--- src/rtl/uart_step_bridge_pkg.sv ---
// uart_step_bridge_pkg: state encoding and frame constants shared by the UART step bridge.
// Frame length depends on UART_STEP_CHECKSUM_EN.
package uart_step_bridge_pkg;
    typedef enum logic [2:0] {RECV, STEP_LO, STEP_HI, TX0, TX1, WAIT_HI, WAIT_LO, NAK} state_t;
    localparam logic [7:0] NAK_BYTE = 8'hEE;
    localparam int WORD_BYTES = 4;
`ifdef UART_STEP_CHECKSUM_EN
    localparam int FRAME_BYTES = WORD_BYTES + 1;
    function automatic logic [7:0] xor_bytes(input logic [31:0] w);
        return w[7:0] ^ w[15:8] ^ w[23:16] ^ w[31:24];
    endfunction
`else
    localparam int FRAME_BYTES = WORD_BYTES;
`endif
endpackage

--- src/rtl/uart_step_bridge_tx_seq.sv ---
// uart_tx_seq: sends one byte per request, gated on tx_busy, then tracks busy high/low.
// Idles in TX0; done pulses combinationally when the transmitter goes idle again.
module uart_tx_seq
    import uart_step_bridge_pkg::*;
(
    input  logic       CLK,
    input  logic       RST_N,
    input  logic       req,
    input  logic [7:0] byte_in,
    input  logic       tx_busy,
    output logic [7:0] tx_data,
    output logic       tx_start,
    output logic       done
);
    state_t     state_q, state_d;
    logic [7:0] data_q, data_d;
    logic       start_q, start_d;

    always_comb begin
        state_d = state_q;
        data_d  = data_q;
        start_d = 1'b0;
        done    = 1'b0;
        case (state_q)
            WAIT_HI: if (tx_busy) state_d = WAIT_LO;
            WAIT_LO: if (!tx_busy) begin
                state_d = TX0;
                done    = 1'b1;
            end
            default: if (req && !tx_busy) begin
                state_d = WAIT_HI;
                data_d  = byte_in;
                start_d = 1'b1;
            end
        endcase
    end

    always_ff @(posedge CLK or negedge RST_N) begin
        if (!RST_N) begin
            state_q <= TX0;
            data_q  <= '0;
            start_q <= 1'b0;
        end else begin
            state_q <= state_d;
            data_q  <= data_d;
            start_q <= start_d;
        end
    end

    assign tx_data  = data_q;
    assign tx_start = start_q;
endmodule

--- src/rtl/uart_step_bridge.sv ---
// uart_step_bridge: collects RX bytes into a 32-bit word, single-steps control, returns result over TX.
// UART_STEP_CHECKSUM_EN adds a 5th XOR checksum byte with a NAK reply on mismatch.
module uart_step_bridge
    import uart_step_bridge_pkg::*;
#(
    parameter int TIMEOUT_CYCLES  = 50000,
    parameter int STEP_LOW_CYCLES = 1,
    parameter int SETTLE_CYCLES   = 1
) (
    input  logic        CLK,
    input  logic        RST_N,
    input  logic [7:0]  rx_data,
    input  logic        rx_ready,
    input  logic        tx_busy,
    output logic [7:0]  tx_data,
    output logic        tx_start,
    output logic [31:0] word,
    output logic        step_clk,
    input  logic [15:0] result,
    output logic        err
);
    localparam int GW = $clog2(TIMEOUT_CYCLES + 1);

    state_t        state_q, state_d;
    logic [2:0]    idx_q, idx_d;
    logic [31:0]   word_q, word_d;
    logic [GW-1:0] gap_q, gap_d;
    logic [15:0]   cnt_q, cnt_d;
    logic [15:0]   res_q, res_d;
    logic          step_q, step_d;
    logic          done;

    uart_tx_seq u_tx (
        .CLK     (CLK),
        .RST_N   (RST_N),
        .req     (state_q == TX0 || state_q == TX1 || state_q == NAK),
        .byte_in (state_q == NAK ? NAK_BYTE : (state_q == TX1 ? res_q[15:8] : res_q[7:0])),
        .tx_busy (tx_busy),
        .tx_data (tx_data),
        .tx_start(tx_start),
        .done    (done)
    );

    always_comb begin
        state_d = state_q;
        idx_d   = idx_q;
        word_d  = word_q;
        gap_d   = gap_q;
        cnt_d   = cnt_q;
        res_d   = res_q;
        err     = 1'b0;
        case (state_q)
            RECV: if (rx_ready) begin
                gap_d = '0;
                idx_d = idx_q + 3'd1;
                if (idx_q < 3'(WORD_BYTES)) word_d[{idx_q[1:0], 3'b000} +: 8] = rx_data;
                if (idx_q == 3'(FRAME_BYTES - 1)) begin
                    idx_d   = '0;
                    cnt_d   = '0;
                    state_d = STEP_LO;
`ifdef UART_STEP_CHECKSUM_EN
                    if (rx_data != xor_bytes(word_q)) begin
                        state_d = NAK;
                        err     = 1'b1;
                    end
`endif
                end
            end else if (idx_q != '0) begin
                // a byte arriving on the timeout cycle takes the branch above instead
                if (gap_q == GW'(TIMEOUT_CYCLES - 1)) begin
                    err   = 1'b1;
                    idx_d = '0;
                    gap_d = '0;
                end else begin
                    gap_d = gap_q + 1'b1;
                end
            end
            STEP_LO: if (cnt_q == 16'(STEP_LOW_CYCLES - 1)) begin
                state_d = STEP_HI;
                cnt_d   = '0;
            end else begin
                cnt_d = cnt_q + 16'd1;
            end
            STEP_HI: if (cnt_q == 16'(SETTLE_CYCLES - 1)) begin
                state_d = TX0;
                res_d   = result;
            end else begin
                cnt_d = cnt_q + 16'd1;
            end
            TX0: if (done) state_d = TX1;
            default: if (done) state_d = RECV;
        endcase
        if (rx_ready && state_q != RECV) err = 1'b1;
        step_d = (state_d != STEP_LO);
    end

    always_ff @(posedge CLK or negedge RST_N) begin
        if (!RST_N) begin
            state_q <= RECV;
            idx_q   <= '0;
            word_q  <= '0;
            gap_q   <= '0;
            cnt_q   <= '0;
            res_q   <= '0;
            step_q  <= 1'b1;
        end else begin
            state_q <= state_d;
            idx_q   <= idx_d;
            word_q  <= word_d;
            gap_q   <= gap_d;
            cnt_q   <= cnt_d;
            res_q   <= res_d;
            step_q  <= step_d;
        end
    end

    assign word     = word_q;
    assign step_clk = step_q;
endmodule

--- config.mk ---
export PLATFORM = asap7
export DESIGN_NAME = uart_step_bridge
export DESIGN_NICKNAME = d
export VERILOG_FILES = /design/src/rtl/uart_step_bridge_pkg.sv /design/src/rtl/uart_step_bridge_tx_seq.sv /design/src/rtl/uart_step_bridge.sv
export SDC_FILE = /design/constraint.sdc
export NUM_CORES = 1
export LEC_CHECK = 0
export BUFFER_PORTS_ARGS = -buffer_cell BUFx2_ASAP7_75t_R
export CAP_MARGIN = 20
export CORE_MARGIN = 1.5
export CORE_UTILIZATION = 53
export CORNER = TC
export DETAILED_ROUTE_END_ITERATION = 12
export PLACE_DENSITY_LB_ADDON = 0.2
export SYNTH_ARGS = -nofsm -noshare
export SYNTH_HDL_FRONTEND = slang
export SYNTH_SLANG_ARGS = --single-unit
--- constraint.sdc ---
# times in ps, capacitances in fF
create_clock -name CLK -period 290 [get_ports CLK]
set_input_delay 29 -clock CLK [delete_from_list [all_inputs] [get_ports CLK]]
set_output_delay 29 -clock CLK [all_outputs]
set_load 0.5 [all_outputs]
; ---- Word level (Yosys, flattened, before mapping)
; Cells that the tools add are included.
[word_totals]
input_bits = 28
output_inout_bits = 43
word_cells = 89
register_bits = 99
[op_classes]
shifts = 2
reduce_logical = 21
addsub = 4
order_cmp = 1
muxes = 35
bitwise = 1
eq_ne = 15
[ops]
columns = op, count
row1 = 16-bit two-way mux, 7
row2 = 16-bit one-hot mux with 3 select lines, 1
row3 = 3-bit two-way mux, 13
row4 = 16-bit by 1-bit adder with 16-bit output (second input constant), 2
row5 = 32-bit bitwise mux, 1
row6 = 8-bit by 7-bit variable shift with 32-bit output (first input constant), 1
row7 = 8-bit by 7-bit variable part select with 32-bit output, 1
row8 = 16-bit == test (second input constant), 1
row9 = 16-bit zero test, 1
row10 = 8-bit two-way mux, 2
row11 = 3-bit == test (second input constant), 4
row12 = 3-bit one-hot mux with 4 select lines, 1
row13 = 3-bit nonzero test, 4
row14 = 2-bit inequality test (second input constant), 5
row15 = 3-bit by 2-bit == test with 1-bit output (second input constant), 3
row16 = 1-bit two-way mux, 9
row17 = 3-bit AND reduction, 3
row18 = 5-bit negation with 7-bit output, 1
row19 = 3-bit one-hot mux with 2 select lines, 1
row20 = 2-bit AND reduction, 3
row21 = 4-bit AND reduction, 1
row22 = 2-bit nonzero test, 2
row23 = 3-bit by 1-bit adder with 3-bit output (second input constant), 1
row24 = 3-bit by 1-bit == test with 1-bit output (second input constant), 1
row25 = other kinds (8), 10

; ---- Longest topological paths before layout
; Gate-level depths: netlist (run 1).
[logic_depth]
depth_word = 6
ltp_mapped = 9
mapped_depth_nobuf = 7

; ---- Cells and area by module
; From an unflattened synthesis (run 1), not the netlist that was laid out.
[hier_totals]
hier_cells = 509
area_unflattened_um2 = 73.644
[modules_own_cells]
columns = mod, seq_area_each_um2, area_per_inst_um2, cells_per_inst, n_inst
row1 = uart_step_bridge, 32.980, 65.464, 455, 1
row2 = uart_tx_seq, 4.549, 8.179, 54, 1

; ---- Worst setup path before layout (run 1)
; OpenSTA, ideal clock, no wires.
[synth_timing]
path_kind = reg-to-reg
from = register cnt_q[0]
to = register cnt_q[12]
synth_period_minus_slack_ps = 305.6
required_time_ps = 281.5
path_stages_with_launch = 7
setup_time_ps = 8.5
slack_ps = -15.6
arrival_ps = 297.1
path_buffers = 1
path_cell_list = DFFASRHQNx1 -> AND4x1 -> AND5x2 -> AOI211x1 -> OR3x1 -> BUFx6f -> OA211x2
[synth_via]
elab_chain_len = 3
word_cells_on_any_way = 7
classes_between = add/sub: 1 / eq/ne: 1 / mux: 3 / reduce/logical: 2
[synth_lines]
columns = item, line_no
row1 = start: declaration, uart_step_bridge.sv:28  ; logic [15:0] cnt_q, cnt_d;
row2 = start signal: assignment, uart_step_bridge.sv:111  ; cnt_q <= cnt_d;
row3 = 16-bit by 1-bit adder with 16-bit output / 16-bit zero test (equally long branches), n/a
row4 = 16-bit two-way mux (tied with other cells), uart_step_bridge.sv:84  ; STEP_HI: if (cnt_q == 16'(SETTLE_CYCLES - 1)) begin
row5 = 16-bit one-hot mux with 3 select lines / 4-bit AND reduction (equally long branches), n/a
; Parallel ways exist; a longest one is shown, timed or not. The select of a mux whose other input is x is not followed.
; A chain may end at the register's enable or synchronous reset.

; ---- Final worst setup path (run 1)
[layout_timing]
from = register gap_q[0]
to = output port err
[layout_via]
elab_chain_len = 6
[layout_lines]
columns = item, line_no
row1 = start: declaration, uart_step_bridge.sv:27  ; logic [GW-1:0] gap_q, gap_d;
row2 = start signal: assignment, uart_step_bridge.sv:110  ; gap_q <= gap_d;
row3 = 16-bit == test, uart_step_bridge.sv:70  ; if (gap_q == GW'(TIMEOUT_CYCLES - 1)) begin
row4 = 1-bit two-way mux, uart_step_bridge.sv:70
row5 = 1-bit two-way mux, uart_step_bridge.sv:68  ; end else if (idx_q != '0) begin
row6 = 1-bit two-way mux, uart_step_bridge.sv:53  ; RECV: if (rx_ready) begin
row7 = 1-bit two-way mux, uart_step_bridge.sv:52  ; case (state_q)
row8 = 1-bit two-way mux, uart_step_bridge.sv:93  ; if (rx_ready && state_q != RECV) err = 1'b1;
row9 = end: declaration, uart_step_bridge.sv:20  ; output logic err
; Every way passes these cells.

==> key figures, run 1 <==
Synthesis
  • Yosys top cell area share: 50.07%
  • Syn_area_per_cell: 0.1473 um2
  • Top cells by area, synth: DFFASRHQNx1 50%, OAI21x1 4.8%, AO21x1 4.8%, AND2x2 4.3%, NOR2x1 4.0%
  • Leading area contributor after synthesis: DFFASRHQNx1
  • Sequential-to-total area share from yosys stat: 50.07%
  • Cell variety after synth: 36
  • Cells after Synth: 509
  • Synth Register Bits: 99
  • Post-Syn Area: 74.96 um2
  • Yosys warning count: 1

Die
  • Die area: 221.8 um2
  • Ports: 71
  • FP Rows: 43
  • Initial Utilization: 54.34%
  • Die width: 14.89 um
  • CORE AREA: 137.9 um2
  • Chip height: 14.89 um

Routing
  • WL final: 1.527 mm
  • Pre-antenna DRT Iters: 3
  • M4 wire len: 120 um
  • Post-DRT Antenna Nets: 0
  • WL/cell: 1.755 um
  • Wire length on M2: 588 um
  • Starting DRT DRC Count: 122
  • DRC viols: 0
  • Avg Vias per Cell: 6.440
  • WL M3: 770 um
  • Via count: 5603

Timing
  • Worst hold margin: 3.154 ps
  • Setup-failing EPs final: 2
  • Fin. max-slew vios: 0
  • Clock Skews: 5.166 ps
  • Final setup TNS: -44.82 ps
  • FMAX: 3.045 GHz
  • Worst slew pin tran: 180.0 ps
  • Final worst setup slack: -38.45 ps
  • Final Cycle Share: 113.3%
  • Final Hold Viols: 0
  • Crit path time final: 328.4 ps
  • Worst slew margin: 43.76%
  • RSZ-0062 raised after global routing: true

Global routing
  • Vias in the first global route: 5237
  • Largest net degree at the start of global routing: 39
  • GR Overflow Total: 0
  • All-Layer GR Usage: 8.235%
  • First-pass GRT wire length: 2.461 mm

Finish
  • Antenna diodes: 0
  • Area Growth Syn to Fin: 30.15%
  • Net count, final: 807
  • Fill cells: 710
  • Share of layout cells above drive strength 1: 39.03%

Worst setup path
  • Max incr delay on CP: 66 ps
  • Reg2Reg Capture Point: cnt_q[11]$_DFFE_PN0P_
  • Worst path top cell family by delay: simple AND/OR/NAND/NOR gates
  • CP Class: register to primary output
  • Buffers & Inverters on Critical Path: 3
  • Critical path, cell by cell: BUFx3, OR4x1, INVx1, AND4x1, AO21x1, AND2x2, BUFx3
  • Worst EP arrival: 299 ps
  • Reg2reg path depth: 9
  • Endpoint type of the worst setup path: primary output
  • Worst R2R Setup Slack: -6 ps
  • Most common cell on crit path: BUFx3
  • Worst path depth: 7
  • Startpoint types: register
  • Critical R2R Launch: state_q[0]$_DFF_PN0_
  • Crit-path max FO: 2
  • WP data required: 261 ps
  • Slowest stage cell, crit path: DFFASRHQNx1

Placement
  • RePlAce Congestion: 0.5499
  • Port-buffer cells: 70
  • Setup WS pre-CTS: 11.53 ps
  • Post-DP HPWL: 1.086 mm

Clock network
  • Clock Path Buffers: 2
  • Inserted Clock Buffers: 9
  • Reg clk slew, reported paths: 29 ps
  • # H-tree levels: 3
  • Root buffer cell: BUFx4
  • TritonCTS clock tree: done
  • Clock sinks: 99
  • Skew-Pair Late Insertion Delay: 67 ps

Hold path
  • Worst Hold Class: input port to register
  • Worst Hold Endpoint: word[8]$_DFFE_PN0P_
  • Hold depth: 3
  • HP Start: rx_data[0]

Power
  • Leakage Power: 73.55 nW
  • Sw power: 0.6692 mW
  • Sw frac: 37.24%
  • PwrDens: 18420 nW/um2
  • Comb pwr share: 50.1%
  • Internal power: 1.128 mW
  • Sequential power share: 36.2%
  • Clock power frac: 13.7%
  • Power after layout: 1.797 mW
  • Peak supply drop: 0.006963 V

Run status
  • Failing checks: negative setup slack
  • Outcome: complete, but fails checks

Job
  • Max cap viols: 0
-- layout by cell type (no fill, tap or decap), types with 9 or more instances in the layout --
| cell type | netlist | layout |
|---|---|---|
| NAND2x1 | 31 | 29 |
| OR2x2 | 12 | 10 |
| BUFx3 | 4 | 53 |
| AND3x1 | 15 | 15 |
| BUFx2 | 18 | 123 |
| OR3x1 | 23 | 21 |
| BUFx4 | 0 | 9 |
| AOI21x1 | 9 | 9 |
| DFFASRHQNx1 | 99 | 99 |
| AND2x2 | 37 | 36 |
| OA21x2 | 9 | 9 |
| TIEHIx1 | 1 | 99 |
| BUFx6f | 4 | 12 |
| AND4x1 | 13 | 13 |
| OAI21x1 | 31 | 31 |
| NOR2x1 | 34 | 33 |
| INVx1 | 66 | 66 |
| OA211x2 | 17 | 17 |
| AO21x1 | 41 | 40 |
-- layer usage --
metal / up-vias / share of wire, % / track usage (%)
M1: 2135 / - / -
M2: 3075 / 39 / 19.29
M3: 339 / 50 / 16.64
M4: 54 / 7.9 / 1.580
M5: 0 / 3.1 / 2.675
M6: 0 / 0 / 0
M7: - / 0 / 0
-- cells in the mapped netlist --
cell / n
OR4x2: 1
BUFx4f: 2
OA211x2: 17
AO32x1: 3
OAI22x1: 1
BUFx2: 18
OR4x1: 7
AOI22x1: 1
INVx1: 66
NOR2x1: 34
OA21x2: 9
BUFx6f: 4
AO21x1: 41
XNOR2x2: 5
NAND2x1: 31
NOR3x1: 1
OA22x2: 2
AO221x1: 1
XOR2x2: 6
OR3x1: 23
AND3x1: 15
AND5x2: 2
NAND3x1: 1
AOI211x1: 3
OAI21x1: 31
DFFASRHQNx1: 99
OR5x1: 6
INVx4: 1
OR2x2: 12
AND2x2: 37
AND4x1: 13
BUFx3: 4
OR5x2: 1
OA31x2: 1
TIEHIx1: 1
AOI21x1: 9
-- layout make-up --
cell class                 count  area [um2]  share of cell area (%)
sequential                    99       37.53                   38.47
multi-input combinational    314       32.51                   33.33
timing repair buffer         188       15.48                   15.87
tie                           99       4.330                   4.439
inverter                      67       2.989                   3.064
tap                           86       2.508                   2.571
clock buffer                  13       1.604                   1.644
clock inverter                 3      0.5103                  0.5231
timing repair inverter         1     0.08748                 0.08967
-- stage by stage --
stage / cells / util [%] / cell area, um2
2_1_floorplan: 607 / - / 79.67
3_3_place_gp: 784 / 64.88 / 89.49
3_5_place_dp: 784 / 64.88 / 89.49
4_1_cts: 852 / 69.21 / 95.46
5_1_grt: 870 / 70.73 / 97.55
6_report: 870 / 70.73 / 97.55
-- state kept, by name (all words and copies together), names as in the netlist --
name           flops
u_tx.state_q       3
step_clk           1
cnt_q             16
u_tx.tx_start      1
word              32
state_q            3
gap_q             16
u_tx.tx_data       8
res_q             16
idx_q              3
-- power by group through the flow --
stage,sequential [mW],clock (mW),combinational [mW]
after CTS,0.650,0.249,0.835
after global routing,0.659,0.259,0.950
after floorplan,0.659,0,0.616
final,0.650,0.247,0.900
after global placement,0.659,0,0.802
after detailed placement,0.662,0,0.816
-- worst register-to-register path, delay by kind of cell (launching register included) --
kind / cells / stage delay, ps
AO/OA/AOI/OAI: 1 / 15
flip-flops: 1 / 64
buffers and inverters: 4 / 93
AND/OR/NAND/NOR: 4 / 107
-- repair_timing --
action,CTS,global route
gates cloned,0,1
setup buffers,3,12
endpoints found under the hold margin,79,9
pin swaps,3,12
resized for setup,1,15
endpoints found under the setup margin,1,6
hold buffers,49,5
-- worst max path at each step --
stage / startpoint / end / slack [ps]
after CTS: gap_q[0]$_DFFE_PN0P_ / err / -39
final: gap_q[0]$_DFFE_PN0P_ / err / -38
after global routing: gap_q[0]$_DFFE_PN0P_ / err / -50
after global placement: state_q[0]$_DFF_PN0_ / cnt_q[15]$_DFFE_PN0P_ / 18
after floorplan: gap_q[0]$_DFFE_PN0P_ / gap_q[12]$_DFFE_PN0P_ / -12
after detailed placement: state_q[0]$_DFF_PN0_ / cnt_q[9]$_DFFE_PN0P_ / 12
-- kinds of logic (layout without fill, tap and decap cells) --
family	count (synthesis)	count (layout)	synth area share, %
simple gates	184	184	22.93
other cells	1	99	0.05835
compound gates	119	119	17.31
buf+inv	95	272	7.275
flops	99	99	50.07
xor+xnor	11	11	2.354
(Power assumes the default switching activity.)
==> inputs of run 2 (changes only) <==
- CORE_UTILIZATION: 53 -> 59
- clock period: 290 -> 349 ps (I/O delays scaled with it)
==> run 2 against run 1 <==
  * The run now ends clean
  * Sequential power decreased by 15%
  * Critical path depth is 1 lower
  * Hold slack better by 0.27 ps
  * Cell area shrank 6.8%
  * Highest routed layer unchanged
==> key figures, run 2 (synthesized netlist as in run 1, its figures left out) <==
Routing
  • WL/cell: 1.771 um (+0.88%)
  • Avg Vias per Cell: 6.658 (+3.4%)
  • DRC viols: 0 (unchanged)
  • WL final: 1.420 mm (-7.0%)
  • Post-DRT Antenna Nets: 0 (unchanged)
  • Via count: 5340 (-4.7%)
  • Starting DRT DRC Count: 176 (+44%)
  • Pre-antenna DRT Iters: 5 (+2)

Die
  • Chip height: 14.27 um (-4.2%)
  • Ports: 71 (unchanged)
  • FP Rows: 41 (-4.7%)
  • Die width: 14.27 um (-4.2%)
  • Initial Utilization: 60.28% (+5.9 points)
  • Die area: 203.7 um2 (-8.2%)
  • CORE AREA: 124.3 um2 (-9.9%)

Finish
  • Fin area: 90.89 um2 (-6.8%)
  • Most common cell after layout, fill and taps aside: BUFx2
  • Antenna diodes: 0 (unchanged)
  • Share of layout cells above drive strength 1: 32.78% (-6.3 points)
  • Fill cells: 626 (-12%)
  • Commonest cells after routing, fill and taps aside: 102 x BUFx2, 99 x DFFASRHQNx1, 99 x TIEHIx1, 66 x INVx1, 41 x AO21x1
  • Net count, final: 743 (-7.9%)
  • Sequential cell area: 37.53 um2 (unchanged)
  • Area of the multi-input gates: 32.03 um2 (-1.5%)
  • Final Core Density: 73.10% (+2.4 points)
  • Area Growth Syn to Fin: 21.26%
  • Post-route insts no fill: 802 (-7.8%)
  • Largest register FFs: 32 (unchanged)

Power
  • Sw power: 0.5228 mW (-22%)
  • Peak supply drop: 0.01259 V (+81%)
  • PwrDens: 15360 nW/um2 (-17%)
  • Power after layout: 1.396 mW (-22%)
  • Sw frac: 37.44% (+0.20 points)
  • Internal power: 0.8735 mW (-23%)
  • Sequential power share: 39.5% (+3.3 points)
  • Comb pwr share: 45.4% (-4.7 points)
  • Clock power frac: 15.0% (+1.3 points)
  • Leakage Power: 63.07 nW (-14%)

Placement
  • Placed Instance Area: 85.58 um2 (-4.4%)
  • Port-buffer cells: 70 (unchanged)
  • Post-DP HPWL: 1.003 mm (-7.6%)
  • Setup WS pre-CTS: 13.05 ps (+1.517 ps)
  • Post-Place Cells: 744 (-5.1%)
  • RePlAce Congestion: 0.5082 (-7.6%)

Global routing
  • Largest net degree at the start of global routing: 51 (+31%)
  • All-Layer GR Usage: 8.446% (+0.21 points)
  • First-pass GRT wire length: 2.334 mm (-5.2%)
  • GR Overflow Total: 0 (unchanged)
  • Vias in the first global route: 4854 (-7.3%)

Clock network
  • Inserted Clock Buffers: 9 (unchanged)
  • Root buffer cell: BUFx4
  • Clock sinks: 99 (unchanged)
  • TritonCTS clock tree: done
  • Clock Path Buffers: 2 (unchanged)
  • Reg clk slew, reported paths: 28 ps (about the same)
  • # H-tree levels: 3 (unchanged)
  • Skew-Pair Late Insertion Delay: 67 ps (about the same)

Worst setup path
  • Startpoint types: register
  • Reg2Reg Capture Point: u_tx.tx_data[1]$_DFFE_PN0P_
  • Crit-path max FO: 4 (+2)
  • Critical R2R Launch: state_q[0]$_DFF_PN0_
  • Endpoint type of the worst setup path: primary output
  • Worst EP arrival: 298 ps (-2 ps)
  • Worst R2R Setup Slack: 19 ps (+26 ps)
  • Reg2reg path depth: 8 (-1)
  • CP Class: register to primary output
  • WP data required: 314 ps (+53 ps)

Hold path
  • Worst Hold Class: input port to register
  • Hold depth: 4 (+1)
  • Worst Hold Endpoint: res_q[11]$_DFFE_PN0P_
  • HP Start: result[11]

Timing
  • Crit path time final: 332.5 ps
  • RSZ-0062 raised after global routing: false
  • Fin. max-slew vios: 0 (unchanged)
  • Worst hold margin: 3.419 ps (+0.2651 ps)
  • Final setup TNS: 0 ps (+44.82 ps)
  • Final Cycle Share: 95.26%
  • Worst slew pin tran: 177.0 ps (-2.961 ps)
  • Setup-failing EPs final: 0 (-2)
  • Clock Skews: 5.301 ps (+0.1342 ps)
  • Final worst setup slack: 16.55 ps (+55.00 ps)
  • FMAX: 3.008 GHz
  • Worst slew margin: 44.69% (+0.93 points)
  • Final Hold Viols: 0 (unchanged)

Run status
  • Outcome: finished clean

Job
  • Max cap viols: 0 (unchanged)
[run 2: cell type report]
| type | instances | area share (%) |
|---|---|---|
| flip-flops and latches | 99 | 41.29 |
| multi-input cells | 314 | 35.24 |
| repair buffers | 125 | 10.59 |
| tie cells | 99 | 4.764 |
| inverters | 67 | 3.272 |
| well taps | 82 | 2.631 |
| clock buffers | 14 | 2.037 |
| clock inverters | 2 | 0.1765 |
[run 2: critical path, stage by stage (launching register included)]
cell and delay, ps:
DFFASRHQNx1 75, INVx1 30, AND4x1 34, AND4x2 36
AO21x1 20, AND2x2 19, BUFx2 17
[run 2: how the worst max path moves through the flow]
stage,from,endpoint,slack [ps],cells after the start
after global placement,state_q[0]$_DFF_PN0_,u_tx.tx_data[1]$_DFFE_PN0P_,18,8
after CTS,state_q[1]$_DFF_PN0_,err,4,6
after floorplan,cnt_q[0]$_DFFE_PN0P_,cnt_q[12]$_DFFE_PN0P_,43,6
after detailed placement,state_q[0]$_DFF_PN0_,u_tx.tx_data[1]$_DFFE_PN0P_,13,8
final,gap_q[9]$_DFFE_PN0P_,err,17,6
after global routing,gap_q[9]$_DFFE_PN0P_,err,2,6
[run 2: power by group through the flow]
stage	Combinational [mW]	Clock [mW]	Sequential, mW
CTS	0.617	0.214	0.557
detailed placement	0.601	0	0.569
global placement	0.591	0	0.566
global route	0.670	0.223	0.560
finish	0.635	0.210	0.552
floorplan	0.502	0	0.547
[run 2: routing by layer]
| layer | track usage [%] | up-vias | wire [um] |
|---|---|---|---|
| M3 | 16.95 | 353 | 719 |
| M2 | 19.72 | 2930 | 528 |
| M1 | - | 2008 | - |
| M5 | 2.144 | 0 | 42 |
| M4 | 2.568 | 49 | 129 |
| M7 | 0 | - | 0 |
| M6 | 0 | 0 | 0 |
[run 2: timing repair]
item | 4_1_cts | 5_1_grt
setup endpoints to repair | 1 | 7
resized for setup | 1 | 1
setup buffers | 4 | 6
hold endpoints to repair | 84 | 10
pin swaps | 1 | 1
hold buffers | 25 | 8
==> inputs of run 3 (changes only) <==
- CORE_MARGIN: 1.5 -> not set
==> run 3 against run 2 <==
  * Core utilization barely moved
  * Clock-buffer cell count shrank 3
  * Sequential share of layout area is essentially flat
  * Hold slack got worse by 1.2 ps
  * Sequential power is essentially flat
  * Clock power is 8% lower
  * Fmax fell by 1.5%
  * First-iteration DRC count fell by 18%
==> key figures, run 3 (synthesized netlist as in run 1, its figures left out) <==
Finish
  • Final Core Density: 73.05% (about the same)
  • Area Growth Syn to Fin: 21.18% (about the same)
  • Fill cells: 615 (-1.8%)
  • Antenna diodes: 0 (unchanged)
  • Post-route insts no fill: 807 (+0.62%)
  • Net count, final: 748 (+0.67%)
  • Largest register FFs: 32 (unchanged)
  • Commonest cells after routing, fill and taps aside: 107 x BUFx2, 99 x DFFASRHQNx1, 99 x TIEHIx1, 66 x INVx1, 41 x AO21x1
  • Share of layout cells above drive strength 1: 33.24% (+0.46 points)
  • Most common cell after layout, fill and taps aside: BUFx2

Worst setup path
  • Critical R2R Launch: state_q[0]$_DFF_PN0_
  • Worst EP arrival: 303 ps (+5 ps)
  • Crit path capture: err
  • Max incr delay on CP: 79 ps (+4 ps)
  • Critical path, cell by cell: OR4x1, INVx1, AND4x2, AO21x1, AND2x2, BUFx2
  • Startpoint types: register
  • Endpoint type of the worst setup path: primary output
  • Crit. Startpoint: gap_q[1]$_DFFE_PN0P_
  • Crit-path max FO: 5 (+1)
  • CP Class: register to primary output
  • Worst path top cell family by delay: simple AND/OR/NAND/NOR gates
  • Reg2Reg Capture Point: u_tx.tx_data[0]$_DFFE_PN0P_
  • Reg2reg path depth: 8 (unchanged)
  • Slowest stage cell, crit path: DFFASRHQNx1
  • WP data required: 314 ps (about the same)
  • Buffers & Inverters on Critical Path: 2 (unchanged)
  • Worst R2R Setup Slack: 27 ps (+8 ps)
  • Worst path depth: 6 (unchanged)

Hold path
  • Worst Hold Class: input port to register

Timing
  • Clock Skews: 5.705 ps (+0.4043 ps)
  • Fin. max-slew vios: 0 (unchanged)
  • FMAX: 2.964 GHz (-1.5%)
  • Final Hold Viols: 0 (unchanged)
  • Final Cycle Share: 96.68% (+1.4 points)
  • Worst slew margin: 41.70% (-3.0 points)
  • Final setup TNS: 0 ps (unchanged)
  • Worst slew pin tran: 186.6 ps (+9.574 ps)
  • RSZ-0062 raised after global routing: false
  • Setup-failing EPs final: 0 (unchanged)
  • Crit path time final: 337.4 ps (+4.960 ps)

Die
  • Die area: 176.1 um2 (-14%)
  • CORE AREA: 124.3 um2 (unchanged)
  • Ports: 71 (unchanged)
  • FP Rows: 41 (unchanged)
  • Chip height: 13.27 um (-7.0%)
  • Die width: 13.27 um (-7.0%)
  • Initial Utilization: 60.28% (unchanged)

Clock network
  • Inserted Clock Buffers: 9 (unchanged)
  • # H-tree levels: 3 (unchanged)
  • TritonCTS clock tree: done
  • Root buffer cell: BUFx4
  • Clock sinks: 99 (unchanged)
  • Reg clk slew, reported paths: 31 ps (+2 ps)
  • Skew-Pair Late Insertion Delay: 68 ps (about the same)
  • Clock Path Buffers: 2 (unchanged)

Routing
  • WL final: 1.387 mm (-2.3%)
  • Via count: 5399 (+1.1%)
  • Post-DRT Antenna Nets: 0 (unchanged)
  • Starting DRT DRC Count: 144 (-18%)
  • Pre-antenna DRT Iters: 4 (-1)
  • DRC viols: 0 (unchanged)
  • WL/cell: 1.719 um (-2.9%)
  • Avg Vias per Cell: 6.690 (+0.48%)

Global routing
  • Largest net degree at the start of global routing: 60 (+18%)
  • All-Layer GR Usage: 9.662% (+1.2 points)
  • Vias in the first global route: 4795 (-1.2%)
  • GR Overflow Total: 0 (unchanged)
  • First-pass GRT wire length: 2.261 mm (-3.1%)

Run status
  • Outcome: finished clean

Job
  • Max cap viols: 0 (unchanged)

Power
  • Leakage Power: 62.61 nW (-0.72%)
  • PwrDens: 15190 nW/um2 (-1.1%)
  • Peak supply drop: 0.01028 V (-18%)

Placement
  • Post-Place Cells: 746 (+0.27%)
  • RePlAce Congestion: 0.5202 (+2.4%)
  • Post-DP HPWL: 977.1 um (-2.5%)
  • Port-buffer cells: 70 (unchanged)
==> run 3: cell count changes in the layout (fill, tap and decap cells not counted) <==
cell    previous run  this run
BUFx10             3         2
BUFx2            102       107
BUFx6f             1         2
BUFx8              3         0
INVx3              1         4
INVx4              2         1
INVx6              0         1
OR2x2             11        12
OR2x6              1         0
==> run 3: repair_timing <==
action                                  in CTS  in global routing
gates resized for setup                      1                  0
setup buffers                                5                  3
endpoints found under the setup margin       1                  1
hold buffers                                27                 11
hold endpoints to repair                    84                 11
pin swaps                                    1                  1
==> run 3: power breakdown <==
part / total [mW] / switching, mW / internal, mW
sequential: 0.551 / 0.0903 / 0.461
clock: 0.193 / 0.116 / 0.0774
combinational: 0.636 / 0.324 / 0.311
==> run 3: cell type report <==
cell class	instances	area (um2)	area share, %
sequential	99	37.53	41.32
tie	99	4.330	4.767
clock buffer	11	1.327	1.461
clock inverter	5	0.4082	0.4494
inverter	67	2.974	3.274
timing repair buffer	130	9.929	10.93
multi-input combinational	314	31.94	35.17
tap	82	2.391	2.632
==> run 3: layer usage <==
metal  wire [um]  vias to the layer above  track usage [%]
M1             -                     2018                -
M2           510                     2974            22.55
M3           698                      362            19.19
M4           138                       45            3.351
M5            40                        0            2.564
M6             0                        0                0
M7             0                        -                0
==> run 3: stage by stage <==
stage          cell area, um2  power (mW)  hold WS [ps]  setup WS, ps
2_1_floorplan           79.24       1.049         8.232         43.37
3_3_place_gp            85.70       1.160         55.86         31.89
3_5_place_dp            85.70       1.173         56.48         23.17
4_1_cts                 89.86       1.376       0.06957         3.879
5_1_grt                 90.83       1.433        0.1822        0.7671
6_report                90.83       1.380         2.175         11.59
==> run 3: how the worst min path moves through the flow <==
stage                          start                    end  slack, ps  cells past startpoint
3_5_place_dp   gap_q[15]$_DFFE_PN0P_  gap_q[15]$_DFFE_PN0P_         56                      1
4_1_cts                   result[10]  res_q[10]$_DFFE_PN0P_       0.07                      4
6_report                  result[14]  res_q[14]$_DFFE_PN0P_          2                      4
3_3_place_gp   res_q[14]$_DFFE_PN0P_  res_q[14]$_DFFE_PN0P_         56                      1
2_1_floorplan                  RST_N     step_clk$_DFF_PN1_          8                      0
5_1_grt                    result[4]   res_q[4]$_DFFE_PN0P_        0.2                      4
==> run 3: worst min-delay path, stage by stage <==
cell and delay (ps):
BUFx2 15, BUFx2 18, NAND2x1 12, OAI21x1 9
